===== src/rtl/mmio_pkg.sv =====
// Shared definitions for the memory-mapped UART transmitter: bus addresses,
// status-word bit positions and the serializer state encoding.
// Pure declarations; no logic, no latency, no flow control.
package mmio_pkg;

  localparam logic [31:0] TX_ADDR_DEF   = 32'h0000_0080;
  localparam logic [31:0] STAT_ADDR_DEF = 32'h0000_0084;

  // Bit positions inside the status word
  localparam int STAT_BUSY = 0;
  localparam int STAT_FULL = 1;
  localparam int STAT_OVF  = 2;

  typedef enum logic [1:0] {
    IDLE  = 2'd0,
    START = 2'd1,
    DATA  = 2'd2,
    STOP  = 2'd3
  } uart_state_t;

endpackage


===== src/rtl/sync_fifo.sv =====
// Single-clock FIFO with first-word-fall-through read data.
// Latency: a push is visible on o_pop_dat after the next edge.
// Backpressure: push is accepted while not full, or when full if a pop occurs on the same edge.
//
// Ports: i_clk, i_rst_n (async active-low), i_push/i_push_dat write side,
//        i_pop/o_pop_dat read side, o_full/o_empty status.
module sync_fifo #(
  parameter int WIDTH = 8,
  parameter int DEPTH = 4
) (
  input  logic             i_clk,
  input  logic             i_rst_n,
  input  logic             i_push,
  input  logic [WIDTH-1:0] i_push_dat,
  input  logic             i_pop,
  output logic [WIDTH-1:0] o_pop_dat,
  output logic             o_full,
  output logic             o_empty
);

  localparam int AW = $clog2(DEPTH);

  logic [WIDTH-1:0] r_mem [DEPTH];
  // One extra pointer bit distinguishes full from empty when low bits match
  logic [AW:0]      r_wr_ptr;
  logic [AW:0]      r_rd_ptr;
  logic             w_do_push;
  logic             w_do_pop;

  assign o_empty   = (r_wr_ptr == r_rd_ptr);
  assign o_full    = (r_wr_ptr[AW] != r_rd_ptr[AW]) &&
                     (r_wr_ptr[AW-1:0] == r_rd_ptr[AW-1:0]);
  assign w_do_pop  = i_pop && !o_empty;
  assign w_do_push = i_push && (!o_full || w_do_pop);
  assign o_pop_dat = r_mem[r_rd_ptr[AW-1:0]];

  always_ff @(posedge i_clk or negedge i_rst_n) begin
    if (!i_rst_n) begin
      r_wr_ptr <= '0;
      r_rd_ptr <= '0;
    end else begin
      if (w_do_push) r_wr_ptr <= r_wr_ptr + 1'b1;
      if (w_do_pop)  r_rd_ptr <= r_rd_ptr + 1'b1;
    end
  end

  // Storage needs no reset: entries are only read after being written
  always_ff @(posedge i_clk) begin
    if (w_do_push) r_mem[r_wr_ptr[AW-1:0]] <= i_push_dat;
  end

endmodule


===== src/rtl/mmio_uart_tx.sv =====
// MMIO UART transmitter: snoops core stores, queues TX bytes, sends 8N1 LSB first.
// Latency: store at edge N, start bit on txd after edge N+1; frames are 10*CLKS_PER_BIT cycles.
// Backpressure: none toward the core; stores to a full FIFO are dropped and set sticky ovf.
//
// Ports: clk, reset (async active-low), memwrite/dataadr/writedata snooped store bus,
//        rdata status readback (comb on dataadr), txd serial out, busy activity flag.
module mmio_uart_tx
  import mmio_pkg::*;
#(
  parameter int          CLKS_PER_BIT = 16,
  parameter int          FIFO_DEPTH   = 4,
  parameter logic [31:0] TX_ADDR      = TX_ADDR_DEF,
  parameter logic [31:0] STAT_ADDR    = STAT_ADDR_DEF
) (
  input  logic        clk,
  input  logic        reset,
  input  logic        memwrite,
  input  logic [31:0] dataadr,
  input  logic [31:0] writedata,
  output logic [31:0] rdata,
  output logic        txd,
  output logic        busy
);

  localparam int BW = (CLKS_PER_BIT > 1) ? $clog2(CLKS_PER_BIT) : 1;

  uart_state_t r_state, w_state_nxt;
  logic [BW-1:0] r_baud, w_baud_nxt;
  logic [2:0]    r_bit_idx, w_bit_nxt;
  logic [7:0]    r_shift, w_shift_nxt;
  logic          r_txd, w_txd_nxt;
  logic          r_ovf;

  logic          w_push_req, w_push, w_pop, w_full, w_empty, w_busy;
  logic          w_ovf_set, w_ovf_clr, w_baud_last;
  logic [7:0]    w_fifo_dat;
  logic [31:0]   w_stat;
  logic          w_unused;

  // Upper store bits carry nothing for this block
  assign w_unused = ^writedata[31:8];

  assign w_push_req = memwrite && (dataadr == TX_ADDR);
  assign w_push     = w_push_req && (!w_full || w_pop);
  assign w_ovf_set  = w_push_req && w_full && !w_pop;
  assign w_ovf_clr  = memwrite && (dataadr == STAT_ADDR) && writedata[STAT_OVF];

  sync_fifo #(
    .WIDTH (8),
    .DEPTH (FIFO_DEPTH)
  ) u_fifo (
    .i_clk      (clk),
    .i_rst_n    (reset),
    .i_push     (w_push),
    .i_push_dat (writedata[7:0]),
    .i_pop      (w_pop),
    .o_pop_dat  (w_fifo_dat),
    .o_full     (w_full),
    .o_empty    (w_empty)
  );

  assign w_baud_last = (r_baud == BW'(CLKS_PER_BIT - 1));

  always_comb begin
    w_state_nxt = r_state;
    w_baud_nxt  = r_baud + BW'(1);
    w_bit_nxt   = r_bit_idx;
    w_shift_nxt = r_shift;
    w_pop       = 1'b0;
    case (r_state)
      IDLE: begin
        w_baud_nxt = '0;
        if (!w_empty) begin
          w_pop       = 1'b1;
          w_shift_nxt = w_fifo_dat;
          w_bit_nxt   = '0;
          w_state_nxt = START;
        end
      end
      START: begin
        if (w_baud_last) begin
          w_baud_nxt  = '0;
          w_state_nxt = DATA;
        end
      end
      DATA: begin
        if (w_baud_last) begin
          w_baud_nxt = '0;
          if (r_bit_idx == 3'd7) begin
            w_state_nxt = STOP;
          end else begin
            w_shift_nxt = {1'b0, r_shift[7:1]};
            w_bit_nxt   = r_bit_idx + 3'd1;
          end
        end
      end
      STOP: begin
        if (w_baud_last) begin
          w_baud_nxt = '0;
          // Chain straight into the next start bit when more data is queued
          if (!w_empty) begin
            w_pop       = 1'b1;
            w_shift_nxt = w_fifo_dat;
            w_bit_nxt   = '0;
            w_state_nxt = START;
          end else begin
            w_state_nxt = IDLE;
          end
        end
      end
      default: begin
        w_state_nxt = IDLE;
        w_baud_nxt  = '0;
      end
    endcase

    // txd is registered, so derive it from where the FSM will be after the edge
    case (w_state_nxt)
      START:   w_txd_nxt = 1'b0;
      DATA:    w_txd_nxt = w_shift_nxt[0];
      default: w_txd_nxt = 1'b1;
    endcase
  end

  always_ff @(posedge clk or negedge reset) begin
    if (!reset) begin
      r_state   <= IDLE;
      r_baud    <= '0;
      r_bit_idx <= '0;
      r_shift   <= '0;
      r_txd     <= 1'b1;
      r_ovf     <= 1'b0;
    end else begin
      r_state   <= w_state_nxt;
      r_baud    <= w_baud_nxt;
      r_bit_idx <= w_bit_nxt;
      r_shift   <= w_shift_nxt;
      r_txd     <= w_txd_nxt;
      // Overflow set takes priority over a clear on the same edge
      if (w_ovf_set)      r_ovf <= 1'b1;
      else if (w_ovf_clr) r_ovf <= 1'b0;
    end
  end

  // Built only from registered FSM and FIFO pointer state
  assign w_busy = (r_state != IDLE) || !w_empty;

  always_comb begin
    w_stat            = '0;
    w_stat[STAT_BUSY] = w_busy;
    w_stat[STAT_FULL] = w_full;
    w_stat[STAT_OVF]  = r_ovf;
  end

  assign rdata = (dataadr == STAT_ADDR) ? w_stat : 32'b0;
  assign txd   = r_txd;
  assign busy  = w_busy;

endmodule

===== config.mk =====
export PLATFORM = ihp-sg13g2
export DESIGN_NAME = mmio_uart_tx
export DESIGN_NICKNAME = d
export VERILOG_FILES = /design/src/rtl/mmio_pkg.sv /design/src/rtl/sync_fifo.sv /design/src/rtl/mmio_uart_tx.sv
export SDC_FILE = /design/constraint.sdc
export NUM_CORES = 1
export LEC_CHECK = 0
export ABC_AREA = 1
export BUFFER_PORTS_ARGS = -buffer_cell sg13g2_buf_2
export CORE_MARGIN = 24
export CORE_UTILIZATION = 38
export CTS_CLUSTER_SIZE = 5
export DETAILED_ROUTE_END_ITERATION = 8
export MAX_ROUTING_LAYER = Metal4
export PLACE_DENSITY_LB_ADDON = 0.15
export SKIP_LAST_GASP = 1
export SYNTH_ARGS = -nofsm -noshare
export SYNTH_HDL_FRONTEND = slang
export SYNTH_SLANG_ARGS = --single-unit

===== constraint.sdc =====
create_clock -name clk -period 2.1 [get_ports clk]
set_clock_uncertainty 0.15 [all_clocks]
set_input_delay 0.315 -clock clk [delete_from_list [all_inputs] [get_ports clk]]
set_output_delay 0.315 -clock clk [all_outputs]
set_load 0.05 [all_outputs]

==> results of run 1 <==
how the worst max path moves through the flow:
| stage | start | endpoint |
|---|---|---|
| 2_1_floorplan | u_fifo.r_wr_ptr[0]$_DFFE_PN0P_ | rdata[0] |
| 3_3_place_gp | dataadr[16] | u_fifo.r_mem[1][1]$_DFFE_PP_ |
| 3_5_place_dp | dataadr[31] | u_fifo.r_mem[1][1]$_DFFE_PP_ |
| 4_1_cts | u_fifo.r_rd_ptr[0]$_DFFE_PN0P_ | rdata[0] |
| 5_1_grt | r_baud[0]$_DFF_PN0_ | u_fifo.r_mem[2][4]$_DFFE_PP_ |
| 6_report | r_baud[0]$_DFF_PN0_ | u_fifo.r_mem[1][1]$_DFFE_PP_ |
routing by layer:
layer | share of wire, % | vias up
Metal3 | 40 | 19
Metal4 | 0.96 | 0
Metal5 | 0 | -
Metal1 | - | 1549
Metal2 | 59 | 1137
worst reg2reg max path: stages (launching register included):
cell	delay [ns]
dfrbpq_1	0.20
nand2_2	0.08
nor2_2	0.09
nand2_2	0.09
nand2_2	0.04
nand3_1	0.26
nand2_2	0.16
buf_1	0.18
buf_1	0.18
nand4_1	0.14
nand2_1	0.06
cell families (layout without fill, tap and decap cells):
logic type / count (synthesis) / in the layout / share of synthesized area (%)
AO/OA/AOI/OAI: 29 / 29 / 4.71
XOR/XNOR: 8 / 8 / 1.99
buffers and inverters: 68 / 120 / 9.18
flip-flops: 57 / 57 / 47.7
other: 2 / 61 / 0.248
AND/OR/NAND/NOR: 256 / 256 / 36.1
cell usage in the layout, fill, tap and decap left out, types with 4 or more instances in the layout:
cell type / netlist / final
nand2_1: 114 / 114
dfrbpq_1: 57 / 57
buf_2: 1 / 48
nor2_1: 47 / 47
nand4_1: 34 / 34
tiehi: 1 / 32
inv_1: 23 / 30
tielo: 1 / 29
buf_1: 35 / 24
nand3_1: 23 / 23
buf_8: 2 / 17
o21ai_1: 15 / 15
nand2b_1: 11 / 11
a21oi_1: 9 / 9
nor2b_1: 9 / 9
nor3_1: 8 / 8
xnor2_1: 6 / 6
nand2_2: 5 / 5
a22oi_1: 4 / 4
sequential cells by signal (all words and copies together), names as in the netlist:
signal           count
r_ovf                1
u_fifo.r_mem        32
r_shift              8
txd                  1
u_fifo.r_rd_ptr      3
r_bit_idx            3
r_baud               4
u_fifo.r_wr_ptr      3
r_state              2
metrics by stage:
| stage | instances | util, % | total power, mW | area [sq um] | worst slack, ns |
|---|---|---|---|---|---|
| after floorplan | 479 | - | 1.56 | 6280 | 0.405 |
| after global placement | 507 | 43.4 | 1.59 | 6500 | 0.253 |
| after detailed placement | 507 | 43.4 | 1.59 | 6500 | 0.242 |
| after CTS | 531 | 46.3 | 2.49 | 6930 | 0.350 |
| after global routing | 531 | 46.3 | 2.56 | 6930 | 0.151 |
| final | 531 | 46.3 | 2.48 | 6930 | 0.338 |
cell type report:
| class | instances | share of cell area (%) |
|---|---|---|
| Multi-Input combinational cell | 293 | 36.2 |
| Sequential cell | 57 | 40.3 |
| Clock inverter | 7 | 0.550 |
| Timing Repair Buffer | 73 | 9.14 |
| Clock buffer | 17 | 5.66 |
| Tie cell | 61 | 6.39 |
| Inverter | 23 | 1.81 |
report_power, final:
part	switching (mW)	internal, mW
clock	0.319	0.582
sequential	0.000304	1.47
combinational	0.0830	0.0248
total	0.403	2.08
==> results.py, run 1 <==
metrics = {
    "timing": {
        "whs_ns": 0.0413,
        "setup_tns_ns": 0,
        "worstMarginPinSlew_ns": 0.396,
        "slew_headroom_pct": 84.2,
        "fin_crit_ns": 1.76,
        "post-route-period-util_pct": 83.9,
        "rsz0062_at_grt": "no",
        "fmax_mhz": 568,
        "drv_fanout": 1,
        "slew_viol_final": 0,
        "hold_violations": 0,
        "setup_violations": 0,
    },
    "setup_path": {
        "cp-end-kind": "register",
        "crit-reg2reg-capture": "u_fifo.r_mem[1][1]$_DFFE_PP_",
        "crit_required_ns": 2.16,
        "crit_type": "register to register",
        "path_depth": 10,
        "path_delay_family": "simple AND/OR/NAND/NOR gates",
        "r2r-start": "r_baud[0]$_DFF_PN0_",
        "crit_slowest_cell": "nand3_1",
        "r2r_setup_slack_ns": 0.34,
        "worst-path-max-fanout": 8,
        "startpoint_type": "register",
        "cp_common_cell": "nand2_2",
        "r2r_cells": 10,
        "cpPeakStageDelay_ns": 0.26,
        "crit_arrival_ns": 1.82,
        "path_buf_inv": 2,
        "path_cells": "nand2_2 -> nor2_2 -> nand2_2 -> nand2_2 -> nand3_1 -> nand2_2 -> buf_1 -> buf_1 -> nand4_1 -> nand2_1",
    },
    "place": {
        "place_congestion": 0.584,
        "hpwl_mm": 9.60,
        "place.port_buffers": 47,
    },
    "global_route": {
        "grt_pass1_wl_mm": 18.6,
        "metal3_usage_pct": 8.79,
        "metal2_usage_pct": 14.7,
        "antenna_found_initial": 0,
        "busiest_layer": "Metal2",
        "use_metal4_pct": 0.0923,
        "grt_max_degree": 17,
        "grt_usage_pct": 7.93,
        "grt-ovfl-total": 0,
        "grt_pass1_vias": 2856,
    },
    "synth": {
        "synth_top_cell_area_share_pct": 47.7,
        "yosysWarnings": 1,
        "synth_top_area_cell": "dfrbpq_1",
        "ys_seq_elements": 57,
        "ys_seq_area_share_pct": 47.7,
        "yosys-top-cells-area": "dfrbpq_1, nand2_1, nand4_1",
        "avgSynthCellArea_sq_um": 13.9,
        "ys_top_cells_by_count": "nand2_1, dfrbpq_1, nor2_1",
        "netlist_area_sq_mm": 0.00585,
        "synthMostInstantiatedCell": "nand2_1",
        "ys_types": 25,
        "dominantRegCellSynth": "dfrbpq_1",
        "syn_inst": 420,
    },
    "layout": {
        "n_antenna_cell": 0,
        "final_nets": 593,
        "multiInputGateArea_sq_mm": 0.00251,
        "area_delta_synth_final_pct": 18.5,
        "ff_latch_area_sq_mm": 0.00279,
        "post_route_cells_drive_above_1_share_pct": 13.7,
        "fillers": 954,
    },
    "clock_network": {
        "cts_root_buf": "buf_4",
        "cts.clk_slew.worst_paths_ns": 0.03,
        "cts_sinks": 57,
        "clock_latency_ns": 0.33,
        "cts_setup_buffers": 0,
        "htreeDepth": 4,
        "cts_resized": 0,
        "postCtsHoldBufs": 0,
        "numCtsBuffers": 17,
        "clockBufferDepth": 2,
        "cts_tree": "built",
    },
    "status": {
        "failed_checks": "max-fanout violations",
        "outcome": "finished, violations left",
    },
    "route": {
        "viasPerCell": 5.09,
        "drtPass1Iterations": 4,
        "wl_mm": 11.9,
        "drtIter0Drc": 95,
        "wl_metal4_um": 115,
        "dr_wl_metal3_mm": 4.83,
        "num_vias": 2705,
        "drc": 0,
        "wl_per_cell_um": 22.5,
        "metal2_length_mm": 6.99,
        "antenna_left": 0,
    },
    "die": {
        "ios": 101,
        "die_w_um": 172,
        "fp-row-count": 32,
        "tap_cells": 0,
        "die-height_um": 172,
        "die_area_sq_mm": 0.0296,
        "coreArea_sq_mm": 0.0150,
        "initial_core_util_pct": 39.1,
    },
    "power_and_ir_drop": {
        "p_leak_nw": 521,
        "ir_drop_mv": 6.74,
        "power.density_mw_per_mm2": 358,
    },
    "run": {
        "maxCapViolCount": 0,
    },
    "min_path": {
        "hold_path.class": "input pin to async pin",
    },
}
Power figures use the tool's default switching activity.
==> run 2, diff against run 1 <==
Settings changed: ABC_AREA 1 to 0.
Clock period 2.1 ns to 1.47 ns, I/O delays scaled along.
==> results.py, run 2 <==
metrics = {
    "layout": {
        "final_cell_mix": "dfrbpq_1, buf_2, mux2_1",
        "final_nets": 470,
        "final_common_cell": "dfrbpq_1",
        "final_core_util_pct": 52.1,
        "post_route_cells_drive_above_1_share_pct": 21.8,
        "n_antenna_cell": 0,
        "largest_reg_flops": 32,
        "area_delta_synth_final_pct": 31.8,
    },
    "route": {
        "drtIter0Drc": 91,
        "metal2_length_mm": 5.62,
        "wl_metal4_um": 188,
        "wl_mm": 9.92,
        "antenna_left": 0,
        "wl_per_cell_um": 24.3,
        "viasPerCell": 5.18,
        "drtPass1Iterations": 4,
        "drc": 0,
        "num_vias": 2115,
        "dr_wl_metal3_mm": 4.11,
    },
    "status": {
        "outcome": "finished, violations left",
        "failed_checks": "max-fanout violations",
    },
    "timing": {
        "setup_tns_ns": 0,
        "slew_headroom_pct": 90.8,
        "fmax_mhz": 682,
        "drv_fanout": 1,
        "post-route-period-util_pct": 99.8,
        "rsz0062_at_grt": "yes",
        "setup_ws_ns": 0.00357,
        "worstMarginPinSlew_ns": 0.231,
        "whs_ns": 0.0485,
        "setup_violations": 0,
        "hold_violations": 0,
        "fin_crit_ns": 1.47,
        "slew_viol_final": 0,
    },
    "place": {
        "hpwl_mm": 7.55,
        "place.port_buffers": 47,
        "pre_cts_ws_ns": -0.226,
        "place_congestion": 0.624,
    },
    "synth": {
        "dominantRegCellSynth": "dfrbpq_1",
        "yosysWarnings": 1,
        "synthMostInstantiatedCell": "dfrbpq_1",
        "ys_seq_area_share_pct": 53.2,
        "ys_seq_elements": 57,
        "synth_top_area_cell": "dfrbpq_1",
        "yosys-top-cells-area": "dfrbpq_1, mux2_1, mux4_1",
        "ys_top_cells_by_count": "dfrbpq_1, buf_1, mux2_1",
        "syn_inst": 263,
        "netlist_area_sq_mm": 0.00525,
        "synth_top_cell_area_share_pct": 53.2,
        "avgSynthCellArea_sq_um": 20.0,
        "ys_types": 31,
    },
    "die": {
        "coreArea_sq_mm": 0.0133,
        "die-height_um": 166,
        "tap_cells": 0,
        "die_w_um": 166,
        "die_area_sq_mm": 0.0274,
        "fp-row-count": 30,
        "ios": 101,
        "initial_core_util_pct": 39.5,
    },
    "clock_network": {
        "cts.clk_slew.worst_paths_ns": 0.03,
        "clock_latency_ns": 0.33,
        "htreeDepth": 4,
        "cts_tree": "built",
        "cts_root_buf": "buf_4",
        "cts_sinks": 57,
        "numCtsBuffers": 17,
        "clockBufferDepth": 2,
    },
    "power_and_ir_drop": {
        "ir_drop_mv": 4.73,
        "p_leak_nw": 438,
        "power.density_mw_per_mm2": 517,
    },
    "global_route": {
        "grt-ovfl-total": 0,
        "grt_usage_pct": 7.03,
        "antenna_found_initial": 0,
        "grt_max_degree": 17,
        "grt_pass1_vias": 2324,
        "grt_pass1_wl_mm": 15.1,
    },
    "setup_path": {
        "crit_arrival_ns": 1.10,
        "worst-path-max-fanout": 3,
        "crit_type": "input pin to primary output",
        "crit_required_ns": 1.10,
        "startpoint_type": "input pin",
        "cp-end-kind": "primary output",
    },
    "run": {
        "maxCapViolCount": 0,
    },
    "min_path": {
        "hold_path.class": "input pin to register",
    },
}
-- run 2: timing repair --
item / CTS / global route
setup endpoints to repair: 4 / 42
resized for setup: 13 / 11
gates cloned: 0 / 0
endpoints found under the hold margin: 37 / 0
setup buffers: 4 / 7
hold buffers: 10 / 0
pin swaps: 7 / 11
-- run 2: final timing paths --
| kind | slack, ns | endpoint | from | cells past startpoint |
|---|---|---|---|---|
| setup / recovery | 0.004 | rdata[0] | dataadr[3] | 8 |
| hold / removal | 0.05 | u_fifo.r_wr_ptr[0]$_DFFE_PN0P_ | dataadr[2] | 5 |
| setup reg to reg | 0.06 | u_fifo.r_mem[3][7]$_DFFE_PP_ | u_fifo.r_wr_ptr[1]$_DFFE_PN0P_ | 8 |
| hold reg to reg | 0.14 | u_fifo.r_wr_ptr[2]$_DFFE_PN0P_ | u_fifo.r_wr_ptr[2]$_DFFE_PN0P_ | 1 |
| max in group asynchronous | 0.53 | r_shift[2]$_DFFE_PN0P_ | reset | 3 |
| min in group asynchronous | 0.33 | r_state[0]$_DFF_PN0_ | reset | 2 |
-- run 2: cell type report --
cell class                 count  area (sq um)
clock buffer                  17           392
clock inverter                 7          38.1
fill                         758          6360
inverter                      19           103
multi-input combinational    146          2050
sequential                    57          2800
tie                           61           443
timing repair buffer         101          1100
-- run 2: metrics by stage --
stage	cells	total power [mW]	cell area [sq um]
after floorplan	322	2.23	5680
after global placement	364	2.27	6100
after detailed placement	364	2.27	6100
after CTS	402	3.60	6850
after global routing	408	3.70	6920
final	408	3.58	6920
-- run 2: metal layers --
metal   track usage, %  up-vias  share of wire (%)
Metal2            12.6      928                 57
Metal3            8.17       20                 41
Metal5               -        -                  0
Metal1               -     1167                  -
Metal4               0        0                1.9
-- run 2: critical path, stage by stage --
cell     delay (ns)
buf_8          0.06
nor4_2         0.13
nand4_1        0.18
buf_1          0.11
nor4_2         0.09
buf_2          0.11
and2_1         0.10
buf_8          0.09
-- run 2: cells by family after synthesis --
kind of cell           count (synthesis)  share of synthesized area, %
multiplexers                          42                          17.5
AO/OA/AOI/OAI                         28                          5.21
flip-flops                            57                          53.2
other                                  2                         0.276
XOR/XNOR                              14                          3.87
AND/OR/NAND/NOR                       62                          12.1
buffers and inverters                 58                          7.84
-- run 2: power by group --
| group | internal [mW] | switching, mW | total, mW |
|---|---|---|---|
| Clock | 0.832 | 0.462 | 1.30 |
| Sequential | 2.10 | 0.00151 | 2.10 |
| Combinational | 0.0603 | 0.121 | 0.181 |
==> run 3, diff against run 2 <==
Settings changed: SETUP_SLACK_MARGIN set to 0.05, SYNTH_HIERARCHICAL set to 1.
==> results.py, run 3 <==
metrics = {
    "synth": {
        "ys_seq_elements": 57,
        "ys_types": 33,
        "synth-xor-area-share_pct": 3.54,
        "ys_top_cells_by_count": "dfrbpq_1, mux2_1, buf_1",
        "synth_top_area_cell": "dfrbpq_1",
        "ys_seq_area_share_pct": 52.4,
        "netlist_area_sq_mm": 0.00533,
        "yosysWarnings": 4,
        "synth_top_cell_area_share_pct": 52.4,
        "synth_compound_area_share_pct": 4.22,
        "yosys-top-cells-area": "dfrbpq_1, mux2_1, mux4_1",
        "synth_comb_area_leader": "multiplexers",
        "synthMostInstantiatedCell": "dfrbpq_1",
        "avgSynthCellArea_sq_um": 19.7,
        "synth_mux_area_share_pct": 17.7,
        "dominantRegCellSynth": "dfrbpq_1",
        "syn_inst": 270,
        "yosys.area_share.simple_pct": 14.6,
    },
    "route": {
        "viasPerCell": 5.17,
        "wl_mm": 10.5,
        "antenna_left": 0,
        "num_vias": 2248,
        "drtIter0Drc": 94,
        "drc": 0,
        "drtPass1Iterations": 4,
        "wl_per_cell_um": 24.0,
    },
    "min_path": {
        "min-delay-start": "dataadr[2]",
        "hold_path_end": "u_fifo/r_wr_ptr[0]$_DFFE_PN0P_",
        "hold_path.class": "input pin to register",
        "hold_depth": 5,
    },
    "layout": {
        "largest_reg_flops": 32,
        "n_antenna_cell": 0,
        "fillers": 727,
        "post_route_cells_drive_above_1_share_pct": 24.8,
        "area_delta_synth_final_pct": 36.3,
        "fin_area_sq_mm": 0.00726,
        "final_core_util_pct": 54.2,
        "final_cell_mix": "buf_1, dfrbpq_1, buf_2",
        "final_common_cell": "buf_1",
        "final_nets": 489,
    },
    "setup_path": {
        "path_buf_inv": 2,
        "r2r_setup_slack_ns": -0.11,
        "startpoint_type": "register",
        "cp-end-kind": "register",
        "path_delay_family": "simple AND/OR/NAND/NOR gates",
        "cpPeakStageDelay_ns": 0.18,
        "worst-path-max-fanout": 8,
        "crit-reg2reg-capture": "u_fifo/r_mem[0][0]$_DFFE_PP_",
        "crit_type": "register to register",
        "crit_arrival_ns": 1.64,
        "crit_required_ns": 1.53,
        "crit_slowest_cell": "dfrbpq_2",
        "r2r_cells": 9,
        "path_cells": "and4_1 -> nand3_1 -> a21oi_2 -> nor2_2 -> nor3_2 -> inv_1 -> nor4_2 -> buf_8 -> mux2_1",
        "r2r-start": "r_baud[2]$_DFF_PN0_",
    },
    "timing": {
        "post-route-period-util_pct": 107,
        "fin_crit_ns": 1.58,
        "slew_headroom_pct": 92.4,
        "worstMarginPinSlew_ns": 0.191,
        "rsz0062_at_grt": "yes",
        "drv_fanout": 1,
        "fmax_mhz": 634,
        "setup_ws_ns": -0.107,
        "slew_viol_final": 0,
        "whs_ns": 0.0493,
        "setup_violations": 37,
        "hold_violations": 0,
    },
    "die": {
        "ios": 101,
        "die-height_um": 166,
        "die_area_sq_mm": 0.0277,
        "initial_core_util_pct": 39.8,
        "tap_cells": 0,
        "coreArea_sq_mm": 0.0134,
        "die_w_um": 166,
        "fp-row-count": 30,
    },
    "global_route": {
        "grt_usage_pct": 7.34,
        "grt_pass1_vias": 2551,
        "antenna_found_initial": 0,
        "grt_pass1_wl_mm": 16.4,
        "grt-ovfl-total": 0,
        "grt_max_degree": 17,
    },
    "clock_network": {
        "cts.clk_slew.worst_paths_ns": 0.03,
        "cts_sinks": 57,
        "clock_latency_ns": 0.33,
        "clockBufferDepth": 2,
        "htreeDepth": 4,
        "cts_tree": "built",
        "numCtsBuffers": 17,
        "cts_root_buf": "buf_4",
    },
    "place": {
        "place.port_buffers": 47,
        "placed_area_sq_mm": 0.00630,
        "place_congestion": 0.742,
        "hpwl_mm": 7.99,
        "pre_cts_ws_ns": -0.297,
    },
    "power_and_ir_drop": {
        "ir_drop_mv": 6.23,
        "power.density_mw_per_mm2": 499,
        "p_leak_nw": 435,
    },
    "status": {
        "outcome": "finished, violations left",
        "failed_checks": "max-fanout violations, negative setup slack",
    },
    "run": {
        "maxCapViolCount": 0,
    },
}
## run 3: changes by cell type after synthesis, moves of 3 or more
cell and delta:
nand2_1 +10, buf_4 +3, nor4_2 -4, buf_1 -4, nor4_1 +4, or3_1 +4, o21ai_1 -5, inv_1 -5
## run 3: cell type report
class	count	area, sq um	area share (%)
Sequential cell	57	2810	38.7
Multi-Input combinational cell	159	2210	30.4
Timing Repair Buffer	112	1230	17.0
Clock buffer	25	450	6.20
Tie cell	61	443	6.10
Inverter	14	78.0	1.08
Clock inverter	7	38.1	0.525
## run 3: power by group
part | switching, mW | internal, mW
Combinational | 0.115 | 0.0548
Sequential | 0.000597 | 2.08
Clock | 0.479 | 0.894
## run 3: worst max-delay path by stage
stage,from,slack (ns),cells past startpoint,end
final,r_baud[2]$_DFF_PN0_,-0.11,9,u_fifo/r_mem[0][0]$_DFFE_PP_
after global routing,r_baud[2]$_DFF_PN0_,-0.22,9,u_fifo/r_mem[0][4]$_DFFE_PP_
after CTS,r_baud[2]$_DFF_PN0_,-0.14,9,u_fifo/r_mem[2][4]$_DFFE_PP_
after detailed placement,dataadr[4],-0.30,10,u_fifo/r_mem[3][3]$_DFFE_PP_
after global placement,dataadr[4],-0.26,10,u_fifo/r_mem[3][6]$_DFFE_PP_
after floorplan,u_fifo/r_rd_ptr[2]$_DFFE_PN0P_,-0.28,9,u_fifo/r_mem[0][0]$_DFFE_PP_
## run 3: cells by family after synthesis
family                    Yosys count
DFF                                57
AOI/OAI and AO/OA                  22
other                               2
muxes                              43
xor gates and xnor gates           13
buffers and inverters              52
and+or+nand+nor                    81
## run 3: worst min-delay path: stages
cell and delay, ns:
buf_2 0.07, nor3_2 0.05, inv_1 0.05, nor2_1 0.05
xnor2_1 0.05
## run 3: stage by stage
stage,total power [mW],TNS (ns),cells
3_5_place_dp,2.24,-8.70,382
2_1_floorplan,2.20,-6.24,329
4_1_cts,3.64,-4.04,430
5_1_grt,3.74,-7.07,435
6_report,3.62,-3.18,435
3_3_place_gp,2.24,-7.86,382
## run 3: timing repair
| action | 4_1_cts | 5_1_grt |
|---|---|---|
| resized for setup | 19 | 16 |
| setup endpoints to repair | 49 | 54 |
| endpoints found under the hold margin | 37 | 0 |
| pin swaps | 14 | 21 |
| hold buffers | 10 | 0 |
| setup buffers | 7 | 7 |
## run 3: metal layers
| layer | vias up | routed length [um] | GRT usage (%) |
|---|---|---|---|
| Metal1 | 1232 | - | - |
| Metal2 | 1001 | 5490 | 12.6 |
| Metal3 | 15 | 4800 | 8.95 |
| Metal4 | 0 | 157 | 0 |
| Metal5 | - | 0 | - |
